==> src/rtl/cpu_mem_pkg.sv <==
// cpu_mem_pkg: shared widths, mirror addresses and responder FSM encoding
package cpu_mem_pkg;
  localparam int CM_AW = 5;
  localparam int CM_DW = 8;
  localparam int CM_MIR0 = 3;
  localparam int CM_MIR1 = 4;
  localparam int CM_MIR2 = 7;
  typedef enum logic [2:0] {ST_IDLE, ST_LATCH, ST_WAIT, ST_RESP, ST_HOLD} state_t;
endpackage

==> src/rtl/mem_wait_ctr.sv <==
// mem_wait_ctr: 3-bit loadable down-counter pacing responder wait states
module mem_wait_ctr (
  input  logic       clock,
  input  logic       reset,
  input  logic       load,
  input  logic       dec,
  input  logic [2:0] din,
  output logic       zero
);
  logic [2:0] cnt;
  // load wins over decrement; decrement stops at zero
  always_ff @(posedge clock)
    if (reset) cnt <= '0;
    else if (load) cnt <= din;
    else if (dec && cnt != '0) cnt <= cnt - 3'd1;
  assign zero = cnt == '0;
endmodule

==> src/rtl/mem_responder.sv <==
// mem_responder: req/ack word store with wait states and output mirrors; MEMRESP_WRPROT_EN adds write protection
module mem_responder
  import cpu_mem_pkg::*;
#(
  parameter int AW = CM_AW,
  parameter int DW = CM_DW,
  parameter int WAIT = 1,
  parameter int MIR0 = CM_MIR0,
  parameter int MIR1 = CM_MIR1,
  parameter int MIR2 = CM_MIR2,
  parameter int PROT_BASE = 9
) (
  input  logic          clock,
  input  logic          reset,
  input  logic          req,
  input  logic          we,
  input  logic [AW-1:0] addr,
  input  logic [DW-1:0] wdata,
  output logic          ack,
  output logic [DW-1:0] rdata,
  output logic          busy,
  output logic          err,
  input  logic          ld_en,
  input  logic [AW-1:0] ld_addr,
  input  logic [DW-1:0] ld_data,
  output logic [DW-1:0] m3,
  output logic [DW-1:0] m4,
  output logic [DW-1:0] m5
);
  state_t state, nxt;
  logic [AW-1:0] addr_q, wa;
  logic [DW-1:0] wdata_q, wd;
  logic we_q, zero, go, prot, wr, ld, latch, pace;
  logic [DW-1:0] mem [2**AW];
  if (WAIT < 0 || WAIT > 7) begin : g_bad_wait
    $error("mem_responder: WAIT must be 0..7");
  end
  if (PROT_BASE < 0 || PROT_BASE > 2**AW) begin : g_bad_prot
    $error("mem_responder: PROT_BASE out of range");
  end
  assign ld = state == ST_IDLE && ld_en;
  assign latch = state == ST_IDLE && !ld_en && req;
  assign pace = state == ST_LATCH || state == ST_WAIT;
  assign go = pace && zero;
  assign busy = state != ST_IDLE;
`ifdef MEMRESP_WRPROT_EN
  assign prot = int'(addr_q) >= PROT_BASE;
`else
  assign prot = 1'b0;
`endif
  assign wr = !reset && (ld || (go && we_q && !prot));
  assign wa = ld ? ld_addr : addr_q;
  assign wd = ld ? ld_data : wdata_q;
  mem_wait_ctr u_ctr (
    .clock(clock),
    .reset(reset),
    .load (latch),
    .dec  (pace && !zero),
    .din  (3'(WAIT)),
    .zero (zero)
  );
  // next state: a pending load keeps the FSM idle for one edge
  always_comb begin
    nxt = state;
    case (state)
      ST_IDLE:           nxt = latch ? ST_LATCH : ST_IDLE;
      ST_LATCH, ST_WAIT: nxt = zero ? ST_RESP : ST_WAIT;
      ST_RESP:           nxt = ST_HOLD;
      ST_HOLD:           nxt = req ? ST_HOLD : ST_IDLE;
      default:           nxt = ST_IDLE;
    endcase
  end
  // request fields are captured once, on acceptance
  always_ff @(posedge clock)
    if (latch) begin
      addr_q <= addr;
      we_q <= we;
      wdata_q <= wdata;
    end
  // storage is deliberately left uncleared by reset
  always_ff @(posedge clock)
    if (wr) mem[wa] <= wd;
  // FSM state, response pulses, read data and mirrors
  always_ff @(posedge clock)
    if (reset) begin
      state <= ST_IDLE;
      ack <= 1'b0;
      err <= 1'b0;
      rdata <= '0;
      m3 <= '0;
      m4 <= '0;
      m5 <= '0;
    end else begin
      state <= nxt;
      ack <= go;
      err <= go && we_q && prot;
      if (go && !we_q) rdata <= mem[addr_q];
      if (wr && wa == AW'(MIR0)) m3 <= wd;
      if (wr && wa == AW'(MIR1)) m4 <= wd;
      if (wr && wa == AW'(MIR2)) m5 <= wd;
    end
endmodule

==> config.mk <==
export PLATFORM = asap7
export DESIGN_NAME = mem_responder
export DESIGN_NICKNAME = d
export VERILOG_FILES = /design/src/rtl/cpu_mem_pkg.sv /design/src/rtl/mem_wait_ctr.sv /design/src/rtl/mem_responder.sv
export SDC_FILE = /design/constraint.sdc
export NUM_CORES = 1
export LEC_CHECK = 0
export ABC_CLOCK_PERIOD_IN_PS = 450
export BUFFER_PORTS_ARGS = -buffer_cell BUFx2_ASAP7_75t_R
export CAP_MARGIN = 10
export CORE_UTILIZATION = 52
export CORNER = TC
export CTS_CLUSTER_DIAMETER = 40
export CTS_CLUSTER_SIZE = 10
export DETAILED_ROUTE_END_ITERATION = 8
export PLACE_DENSITY = 0.71
export SLEW_MARGIN = 0
export SYNTH_ARGS = -nofsm -noshare
export SYNTH_HDL_FRONTEND = slang
export SYNTH_SLANG_ARGS = --single-unit
export TNS_END_PERCENT = 10
==> constraint.sdc <==
# times in ps, capacitances in fF
create_clock -name clock -period 450 [get_ports clock]
set_input_delay 67.5 -clock clock [delete_from_list [all_inputs] [get_ports clock]]
set_output_delay 67.5 -clock clock [all_outputs]
set_load 2 [all_outputs]
==> Word-level counts from Yosys, hierarchy flattened <==
Memories as Yosys holds them, arrays and structs flattened. A register that Yosys moved wholly into a read port is not among the register bits.
Index checks and enable logic that the tools add are counted.
{ "word_totals": {"reg_bits": 45, "ramBits": 256, "output_inout_bits": 35, "n_memories": 1} }
{ "op_classes": {"addsub": 1, "n_eq_ne": 7, "muxes": 10, "n_reduce_logical": 25} }
{ "memory_table": {"columns": ["name", "words", "width", "rd", "rd_clocked_by_memory_dff", "write_ports", "line_no", "text"], "rows": [
  ["mem", 32, 8, 1, 1, 1, "mem_responder.sv:34", "logic [DW-1:0] mem [2**AW];"]
]} }
{ "op_table": {"columns": ["op", "n"], "rows": [
  ["$logic_and 1x1->1", 12],
  ["$pmux 3 s4", 1],
  ["$eq 5x3->1 const B", 2],
  ["$mux 8", 1],
  ["$eq 3x2->1 const B", 2],
  ["$logic_not 3->1", 2],
  ["$mux 1", 6],
  ["$reduce_bool 3->1", 2],
  ["$eq 5x2->1 const B", 1],
  ["$mux 5", 1],
  ["$logic_not 1->1", 4],
  ["$reduce_or 2->1", 2],
  ["$eq 3x1->1 const B", 1],
  ["$eq 3x3->1 const B", 1],
  ["$mux 3", 1],
  ["$sub 3x1->3 const B", 1],
  ["$logic_or 1x1->1", 2],
  ["$reduce_bool 2->1", 1]
]} }

==> Depth between registers and ports, before layout <==
Gate-level depths: netlist of run 1.
{ "logic_depth": {"word_depth": 8, "mapped_depth": 9, "depth_no_buf": 5} }

==> Modules after synthesis <==
Synthesis of run 1 repeated with hierarchy kept, for this count alone.
{ "unflattened": {"hier_cells": 1720, "hier_area_um2": 226.646} }
{ "modules_own_cells": {"columns": ["module", "instances", "cells_each", "area_per_inst_um2", "seq_area_each_um2"], "rows": [
  ["mem_responder", 1, 1701, 224.342, 89.230],
  ["mem_wait_ctr", 1, 19, 2.304, 0.875]
]} }

==> Least setup slack after synthesis of run 1 <==
No wires, ideal clock.
{ "synth_path": {"path_kind": "reg-to-reg", "from": "reg state[0]", "to": "mem mem[11][3] (netlist name)", "setup_ps": 21.5, "t_arrival_ps": 339.1, "required_time_ps": 428.5, "path_slack_ps": 89.4, "stages_incl_launch_ff": 9, "path_cell_list": "DFFHQNx1 > AND4x1 > BUFx6f > BUFx12f > OR3x2 > AOI211x1 > BUFx6f > AND3x2 > AOI21x1"} }
{ "synth_via": {"elab_chain_len": 8} }
{ "synth_rtl": {"columns": ["element", "line_no", "text"], "rows": [
  ["start: declaration", "mem_responder.sv:30", "state_t state, nxt;"],
  ["start signal: assignment", "mem_responder.sv:94", "state <= nxt;"],
  ["$eq 3x1->1 or $eq 3x2->1 (tied branches)", "mem_responder.sv:43", "assign pace = state == ST_LATCH || state == ST_WAIT;"],
  ["$logic_or 1x1->1", "mem_responder.sv:43", null],
  ["$logic_and 1x1->1", "mem_responder.sv:44", "assign go = pace && zero;"],
  ["$logic_and 1x1->1", null, null],
  ["$logic_or 1x1->1", "mem_responder.sv:51", "assign wr = !reset && (ld || (go && we_q && !prot));"],
  ["$logic_and 1x1->1", "mem_responder.sv:51", null],
  ["$mux 1", "mem_responder.sv:82", "if (wr) mem[wa] <= wd;"],
  ["$mux 1 (implied by the code)", "mem_responder.sv:82", null],
  ["end: declaration", "mem_responder.sv:34", null]
]} }
Parallel ways exist; a longest one is shown, timed or not.

==> Worst setup path after layout of run 1 <==
{ "layout_path": {"from": "reg state[0]", "to": "mem mem[15][1] (netlist name)"} }
Same word-level chain as after synthesis.

==> flow_metrics.env, run 1 <==
export IMPL_status="completed"
export IMPL_synth_area_per_cell_um2=0.135
export IMPL_drt_pass1_iterations=4
export IMPL_num_rows=75
export IMPL_p_switching_w=0.00147
export IMPL_syn_nets=1640
export IMPL_fin_crit_sh=0.947
export IMPL_drt_m2_wl_um=1810
export IMPL_crit_buf_inv=2
export IMPL_root_buffer="BUFx4"
export IMPL_drive_gt1_frac=0.237
export IMPL_cts_htree_levels=2
export IMPL_path_max_fanout=36
export IMPL_fin_skew_ps=8.09
export IMPL_die_area_um2=505
export IMPL_path_depth=7
export IMPL_start_kind="register"
export IMPL_hold_path_class="in -> reg"
export IMPL_max_stage_delay_ps=74
export IMPL_routed_via_density=8.37
export IMPL_p_int_w=0.00223
export IMPL_tightest_slew_ps=176
export IMPL_reg2regPathDepth=7
export IMPL_yosys_area_top_type="DFFHQNx1"
export IMPL_die_w_um=22.5
export IMPL_final_cell_mix="DFFHQNx1 (308), AOI21x1 (265), AND3x1 (171)"
export IMPL_relSlewSlack=0.450
export IMPL_numPlacedInstances=1715
export IMPL_worst_setup_path_type="reg -> reg"
export IMPL_min_from="wdata[4]"
export IMPL_layoutNonFillerInstCount=1777
export IMPL_fin_nets=1648
export IMPL_chipHeight_um=22.5
export IMPL_setup_viol=0
export IMPL_cp_required_ps=530
export IMPL_grt_usage=0.113
export IMPL_clock_sinks=309
export IMPL_post_place_ws_ps=7.77
export IMPL_gp_congestion=0.588
export IMPL_r2r_end="mem[15][1]"
export IMPL_hold_viol=0
export IMPL_power_total_w=0.00370
export IMPL_drt_iter0_markers=376
export IMPL_synth_distinct_cells=36
export IMPL_rsz0062_at_grt="false"
export IMPL_ios=66
export IMPL_start_util=0.527
export IMPL_hold_end="wdata_q[4]"
export IMPL_fin_hold_ws_ps=6.86
export IMPL_slowest_stage="DFFHQNx1"
export IMPL_cts_buffers=36
export IMPL_syn_inst=1609
export IMPL_r2r_start="state[0]"
export IMPL_drv_slew=0
export IMPL_power_density_mw_per_mm2=16200
export IMPL_dr_wl_m4_um=412
export IMPL_synthTopCellsByArea="DFFHQNx1 (41%), AOI21x1 (14%), AND3x1 (6.9%), BUFx2 (4.7%), NAND2x1 (3.9%)"
export IMPL_pwr_share_seq=0.426
export IMPL_grt_max_degree=65
export IMPL_hold_depth=3
export IMPL_ys_seq_area_frac=0.414
export IMPL_pwr_share_comb=0.423
export IMPL_crit_arrival_ps=506
export IMPL_grt_pass1_vias=13400
export IMPL_syn2layout_area_growth_pct=4.67
export IMPL_m3_length_um=2470
export IMPL_postCtsSetupRepairBufs=0
export IMPL_coreArea_um2=413
export IMPL_cts_tree="built"
export IMPL_grt_util_m2=0.266
export IMPL_ys_warn_count=1
export IMPL_drv_cap=0
export IMPL_syn_area_um2=218
export IMPL_leakage_nw=201
export IMPL_ant_nets=0
export IMPL_reg2reg_slack_ps=24
export IMPL_grt_use_m3=0.238
export IMPL_use_m4=0.0220
export IMPL_ys_ff_latch=309
export IMPL_grt_pass1_wl_um=7320
export IMPL_vias=14900
export IMPL_avgRoutedWirePerCell_um=2.71
export IMPL_path_cells="AND4x2, BUFx3, NAND2x1, AOI221x1, BUFx3, NAND2x1, AOI21x1"
export IMPL_diodes=0
export IMPL_setup_tns_final_ps=0
export IMPL_path_clk_slew_ps=16
export IMPL_p_clk_frac=0.150
export IMPL_grt_ovfl_total=0
export IMPL_period_minus_slack_ps=426
export IMPL_grt_busiest_layer="M2"
export IMPL_drc_errors=0
export IMPL_max_freq_ghz=2.35
export IMPL_worst_slack_ps=23.7
export IMPL_netSwitchingFraction=0.396
export IMPL_final_common_cell="DFFHQNx1"
export IMPL_dp_hpwl_um=3070
export IMPL_wl_um=4810
export IMPL_end_kind="register"
export IMPL_synth_top_area_share=0.414
export IMPL_ir_worst_vdd_mv=6.69
export IMPL_max_clock_path_buffers=3
export IMPL_numPortBuffers=64
export IMPL_cp_top_family="simple AND/OR/NAND/NOR gates"
export IMPL_clkLatencyLatePin_ps=98
per-stage QoR:
step / utilization / instance area [um^2]
2_1_floorplan: - / 218
3_3_place_gp: 0.532 / 220
4_1_cts: 0.551 / 228
3_5_place_dp: 0.532 / 220
6_report: 0.551 / 228
5_1_grt: 0.551 / 228
cells in the mapped netlist, drive strengths merged:
cell type and instances:
AND2 71, AND3 198, AND4 67, AND5 1
AO21 80, AO32 16, AOI21 265, AOI211 26
AOI22 17, AOI221 20, BUF 156, DFFHQN 309
INV 114, NAND2 105, NAND3 10, NOR2 17
NOR3 2, OA21 9, OA211 69, OA22 2
OA221 8, OR2 6, OR3 35, OR4 1
OR5 2, TIELO 1, XNOR2 1, XOR2 1
what timing repair did:
action | 4_1_cts | 5_1_grt
setup endpoints to repair | 0 | 32
hold buffers | 14 | 0
hold endpoints to repair | 14 | 0
gates resized for setup | 0 | 3
worst max path at each step:
stage | from | to | slack, ps
6_report | state[0] | mem[15][1] | 24
5_1_grt | state[0] | mem[15][0] | 12
4_1_cts | state[1] | m5[7] | 2
3_5_place_dp | ld_en | m3[1] | 8
3_3_place_gp | ld_en | m5[2] | 15
2_1_floorplan | state[0] | mem[11][3] | 89
tightest hold or removal path, stage by stage:
cell and delay [ps]:
BUFx2 15, BUFx2 17, AO21x1 20
area by class of cell:
cell class | count | area, um^2
clock inverter | 2 | 0.146
fill | 2000 | 185
timing repair buffer | 126 | 10.8
tap | 150 | 4.37
multi-input combinational | 1029 | 111
inverter | 114 | 5.00
sequential | 309 | 90.1
tie | 1 | 0.0437
clock buffer | 46 | 6.77
power by group through the flow:
stage | logic [W] | registers, W | clock network, W
after global routing | 0.00163 | 0.00160 | 0.000585
after CTS | 0.00155 | 0.00158 | 0.000558
after floorplan | 0.00138 | 0.00155 | 0
after global placement | 0.00154 | 0.00160 | 0
after detailed placement | 0.00155 | 0.00161 | 0
final | 0.00157 | 0.00158 | 0.000556
flip-flops by register name (all words and copies together) (netlist names):
signal     flops
mem          256
m3             8
m4             8
m5             8
rdata          8
wdata_q        8
addr_q         5
state          3
u_ctr.cnt      3
ack            1
we_q           1
per-layer routing:
metal / part of all wire / vias to the layer above
M1: - / 5682
M2: 0.38 / 8287
M3: 0.51 / 790
M4: 0.086 / 118
M5: 0.025 / 0
M6: 0 / 0
M7: 0 / -
cell families (layout without fill, tap and decap cells):
group / after synthesis / count (layout) / synth area share
AO/OA/AOI/OAI: 512 / 512 / 0.285
XOR/XNOR: 2 / 2 / 0.00147
buffers and inverters: 270 / 288 / 0.0785
flip-flops: 309 / 309 / 0.414
other: 1 / 1 / 0.000201
AND/OR/NAND/NOR: 515 / 515 / 0.221
No activity file was read; power rests on OpenSTA's default activity.
==> run 2, diff against run 1 <==
CORE_UTILIZATION = 40   (was 52)
PLACE_DENSITY = 0.59   (was 0.71)
==> run 2 against run 1 <==
Net effect: global-route usage shrank 1.9 points; utilization shrank 12 points; via count shrank 0.56%; clock skew shrank 0.19 ps; largest cell class unchanged; highest routed layer unchanged.
==> flow_metrics.env, run 2 (same netlist as run 1, synthesis figures left out) <==
export IMPL_status="completed"
export IMPL_dp_hpwl_um=3300
export IMPL_power_density_mw_per_mm2=17300
export IMPL_seq_area_um2=90.1
export IMPL_p_int_w=0.00250
export IMPL_grt_usage=0.0940
export IMPL_postCtsSetupRepairBufs=0
export IMPL_period_minus_slack_ps=449
export IMPL_grt_ovfl_total=0
export IMPL_wl_um=5080
export IMPL_vias=14800
export IMPL_cp_startpoint="state[0]"
export IMPL_syn2layout_area_growth_pct=7.10
export IMPL_r2r_start="state[0]"
export IMPL_ir_worst_vdd_mv=5.32
export IMPL_cts_tree="built"
export IMPL_clock_sinks=309
export IMPL_cts_htree_levels=2
export IMPL_crit_arrival_ps=520
export IMPL_clkLatencyLatePin_ps=89
export IMPL_fin_crit_sh=0.998
export IMPL_setup_tns_final_ps=0
export IMPL_chipHeight_um=25.3
export IMPL_die_w_um=25.3
export IMPL_grt_pass1_vias=13000
export IMPL_ctsResizeCount=0
export IMPL_p_switching_w=0.00153
export IMPL_cp_required_ps=521
export IMPL_start_util=0.403
export IMPL_routed_via_density=8.26
export IMPL_netSwitchingFraction=0.379
export IMPL_final_common_cell="DFFHQNx1"
export IMPL_fin_skew_ps=7.90
export IMPL_tightest_slew_ps=228
export IMPL_p_clk_frac=0.215
export IMPL_setup_viol=0
export IMPL_rsz0062_at_grt="true"
export IMPL_largest_reg_flops=256
export IMPL_multi_input_area_um2=111
export IMPL_coreArea_um2=540
export IMPL_root_buffer="BUFx8"
export IMPL_cts_buffers=36
export IMPL_relSlewSlack=0.288
export IMPL_ant_nets=0
export IMPL_pwr_share_comb=0.396
export IMPL_avgRoutedWirePerCell_um=2.84
export IMPL_fin_nets=1643
export IMPL_drv_cap=0
export IMPL_dpl_cell_area_um2=220
export IMPL_numPlacedInstances=1732
export IMPL_crit_end="m3[2]"
export IMPL_layoutNonFillerInstCount=1791
export IMPL_num_rows=86
export IMPL_gp_congestion=0.586
export IMPL_drv_slew=0
export IMPL_drc_errors=0
export IMPL_post_route_util=0.432
export IMPL_hold_path_class="in -> reg"
export IMPL_postLayoutCellArea_um2=233
export IMPL_max_freq_ghz=2.23
export IMPL_grt_pass1_wl_um=7620
export IMPL_leakage_nw=210
export IMPL_max_clock_path_buffers=3
export IMPL_die_area_um2=642
export IMPL_path_clk_slew_ps=10
export IMPL_path_max_fanout=36
export IMPL_pwr_share_seq=0.389
export IMPL_drive_gt1_frac=0.231
export IMPL_numPortBuffers=64
export IMPL_fillers=2564
export IMPL_start_kind="register"
export IMPL_worst_setup_path_type="reg -> reg"
export IMPL_ios=66
export IMPL_reg2regPathDepth=6
export IMPL_drt_pass1_iterations=4
export IMPL_final_cell_mix="DFFHQNx1 (308), AOI21x1 (265), AND3x1 (171)"
export IMPL_grt_max_degree=98
export IMPL_drt_iter0_markers=408
export IMPL_hold_viol=0
export IMPL_power_total_w=0.00403
export IMPL_r2r_end="m3[2]"
export IMPL_reg2reg_slack_ps=1
export IMPL_diodes=0
export IMPL_largest_register="mem"
export IMPL_end_kind="register"
-- run 2: changes by cell type in the layout (fill, tap and decap cells not counted) --
cell / change
BUFx16f: +32
BUFx8: -27
BUFx3: -15
BUFx6f: +13
BUFx4: -5
BUFx10: -3
INVx3: -2
NAND2x1: +2
NAND2x2: -2
AND4x1: +1
AND4x2: -1
BUFx2: -1
-- run 2: cell type report --
cell class	count	area share
inverter	114	0.0214
sequential	309	0.386
clock buffer	45	0.0503
multi-input combinational	1029	0.474
timing repair buffer	121	0.0463
tap	172	0.0215
tie	1	0.000188
-- run 2: worst min-delay path by stage --
stage | from | to | slack [ps] | cells past startpoint
global route | wdata[4] | wdata_q[4] | 13 | 3
floorplan | mem[20][0] | mem[20][0] | 50 | 1
global placement | mem[26][5] | mem[26][5] | 51 | 1
finish | req | state[2] | 18 | 4
detailed placement | mem[30][3] | mem[30][3] | 52 | 1
CTS | wdata[1] | wdata_q[1] | 14 | 3
-- run 2: power groups by stage --
stage	logic, W	registers [W]	clock network [W]
final	0.00160	0.00157	0.000865
after global routing	0.00166	0.00158	0.000901
after CTS	0.00160	0.00157	0.000871
after detailed placement	0.00159	0.00159	0
after global placement	0.00159	0.00159	0
after floorplan	0.00138	0.00155	0
-- run 2: repair_timing --
item                       in CTS  in global routing
hold endpoints to repair       14                  0
hold buffers                   14                  0
setup endpoints to repair       0                 15
-- run 2: routing by layer --
layer	track usage	part of all wire	wire, um
M7	0	0	0
M3	0.189	0.50	2530
M4	0.0176	0.074	376
M2	0.233	0.41	2070
M5	0.0174	0.022	110
M6	0	0	0
-- run 2: through the flow --
| stage | worst slack (ps) | hold WS (ps) |
|---|---|---|
| finish | 1.12 | 18.2 |
| global route | -8.87 | 13.3 |
| CTS | 16.3 | 13.9 |
| detailed placement | 21.9 | 51.8 |
| global placement | 26.8 | 51.4 |
| floorplan | 89.4 | 50.2 |
-- run 2: worst max-delay path, cell delays in order (launching register included) --
cell	delay, ps
DFFHQNx1	72
AND4x1	43
BUFx6f	39
OR2x2	35
AOI221x1	61
NAND2x1	118
AOI211x1	47
==> run 3, diff against run 2 <==
ABC_AREA = 1   (was unset)
==> run 3 against run 2 <==
Net effect: global-route usage grew 0.31 points; first-iteration DRC count shrank 37%; cell area rose by 22%; clock power grew 2%; count of clock-buffer cells in the layout is 1 lower; total power is 22% higher; sequential power grew 5%; critical path depth rose by 2; non-clock buffer count is 32 higher; setup slack improved by 29 ps; die area grew 21%; worst hold slack worse by 7.4 ps; largest cell class unchanged.
==> flow_metrics.env, run 3 <==
export IMPL_drc_errors=0
export IMPL_synth_area_per_cell_um2=0.127
export IMPL_ir_worst_vdd_mv=5.92
export IMPL_syn_area_um2=266
export IMPL_period_minus_slack_ps=420
export IMPL_grt_pass1_vias=16600
export IMPL_dp_hpwl_um=3730
export IMPL_drv_slew=0
export IMPL_setup_tns_final_ps=0
export IMPL_syn_inst=2102
export IMPL_synth_top_area_share=0.338
export IMPL_ys_top_cells_by_count="AOI21x1 (316), DFFHQNx1 (309), AO21x1 (254)"
export IMPL_numPortBuffers=64
export IMPL_leakage_nw=220
export IMPL_largest_reg_flops=256
export IMPL_ys_warn_count=1
export IMPL_grt_pass1_wl_um=9440
export IMPL_start_util=0.403
export IMPL_final_cell_mix="AOI21x1 (316), DFFHQNx1 (307), AO21x1 (254)"
export IMPL_setup_viol=0
export IMPL_crit_arrival_ps=493
export IMPL_grt_usage=0.0971
export IMPL_hold_path_class="in -> reg"
export IMPL_largest_register="mem"
export IMPL_hold_viol=0
export IMPL_async_reset_ff_frac=0
export IMPL_ant_nets=0
export IMPL_fin_skew_ps=8.44
export IMPL_hold_buffers=15
export IMPL_relSlewSlack=0.391
export IMPL_ios=66
export IMPL_synth_distinct_cells=28
export IMPL_max_freq_ghz=2.38
export IMPL_die_w_um=27.8
export IMPL_avgRoutedWirePerCell_um=2.64
export IMPL_cp_required_ps=523
export IMPL_postCtsSetupRepairBufs=0
export IMPL_cts_buffers=36
export IMPL_reg2reg_slack_ps=30
export IMPL_fin_crit_sh=0.933
export IMPL_worst_setup_path_type="reg -> reg"
export IMPL_chipHeight_um=27.8
export IMPL_syn_nets=2133
export IMPL_worst_slack_ps=29.9
export IMPL_path_max_fanout=17
export IMPL_rsz0062_at_grt="false"
export IMPL_gp_congestion=0.550
export IMPL_ctsResizeCount=0
export IMPL_dpl_cell_area_um2=272
export IMPL_drt_iter0_markers=258
export IMPL_die_area_um2=773
export IMPL_post_place_ws_ps=33.1
export IMPL_power_density_mw_per_mm2=17200
export IMPL_syn2layout_area_growth_pct=6.81
export IMPL_root_buffer="BUFx8"
export IMPL_max_clock_path_buffers=3
export IMPL_routed_via_density=7.62
export IMPL_path_clk_slew_ps=11
export IMPL_start_kind="register"
export IMPL_drt_pass1_iterations=4
export IMPL_grt_max_degree=118
export IMPL_clkLatencyLatePin_ps=92
export IMPL_clock_sinks=309
export IMPL_ys_ff_latch=309
export IMPL_drive_gt1_frac=0.146
export IMPL_synthTopCellsByArea="DFFHQNx1 (34%), AOI21x1 (14%), NOR3x1 (12%), AO21x1 (8.3%), NOR2x1 (7.2%)"
export IMPL_coreArea_um2=661
export IMPL_yosysMostFrequentCell="AOI21x1"
export IMPL_grt_ovfl_total=0
export IMPL_num_rows=95
export IMPL_end_kind="register"
export IMPL_status="completed"
export IMPL_yosys_area_top_type="DFFHQNx1"
export IMPL_drv_cap=0
export IMPL_fin_nets=2133
export IMPL_wl_um=6210
export IMPL_fillers=3305
export IMPL_fin_hold_ws_ps=10.9
export IMPL_ys_seq_area_frac=0.338
export IMPL_cts_htree_levels=2
export IMPL_synth_flop_cell="DFFHQNx1"
export IMPL_final_common_cell="AOI21x1"
export IMPL_tightest_slew_ps=195
export IMPL_vias=17900
export IMPL_postLayoutCellArea_um2=285
export IMPL_cts_tree="built"
export IMPL_diodes=0
==> run 3: cells by family (layout without fill, tap and decap cells) <==
kind of cell    Yosys count  count (layout)  synth area share
compound gates          676             676             0.266
simple gates            674             674             0.292
buf+inv                 442             450             0.103
flops                   309             309             0.338
other cells               1               1          0.000164
==> run 3: critical path: stages (launching register included) <==
cell and delay, ps:
DFFHQNx1 66, AND3x1 49, NAND2x2 33, BUFx3 47, NOR2x1 23, AOI21x1 78
BUFx6f 48, NOR3x1 22, NOR2x1 13
==> run 3: final cells by class <==
cell class / count / area (um^2) / area share
Tap cell: 238 / 6.94 / 0.0244
Timing Repair Buffer: 153 / 15.5 / 0.0545
Clock inverter: 2 / 0.292 / 0.00102
Inverter: 251 / 11.2 / 0.0392
Multi-Input combinational cell: 1350 / 149 / 0.523
Tie cell: 1 / 0.0437 / 0.000154
Clock buffer: 44 / 11.6 / 0.0409
Sequential cell: 309 / 90.1 / 0.317
==> run 3: through the flow <==
stage | total power (W) | utilization | instances
2_1_floorplan | 0.00372 | - | 2102
3_3_place_gp | 0.00402 | 0.411 | 2287
3_5_place_dp | 0.00404 | 0.411 | 2287
4_1_cts | 0.00492 | 0.431 | 2348
5_1_grt | 0.00507 | 0.431 | 2348
6_report | 0.00490 | 0.431 | 2348
==> run 3: layer usage <==
layer | GRT usage | up-vias | routed length [um]
M1 | - | 6793 | -
M2 | 0.247 | 10200 | 2620
M3 | 0.193 | 841 | 2990
M4 | 0.0174 | 105 | 495
M5 | 0.0151 | 0 | 113
M6 | 0 | 0 | 0
M7 | 0 | - | 0
==> run 3: final timing paths <==
check | start | to | cells past startpoint
hold / removal | req | state[2] | 2
hold reg to reg | mem[3][7] | mem[3][7] | 1
setup / recovery | state[2] | mem[12][4] | 8
setup reg to reg | state[2] | mem[12][4] | 8
==> run 3: report_power, final <==
group | switching, W | internal (W) | leakage, nW
Combinational | 0.00149 | 0.000876 | 132
Clock | 0.000345 | 0.000540 | 18.5
Sequential | 0.000199 | 0.00145 | 70.0
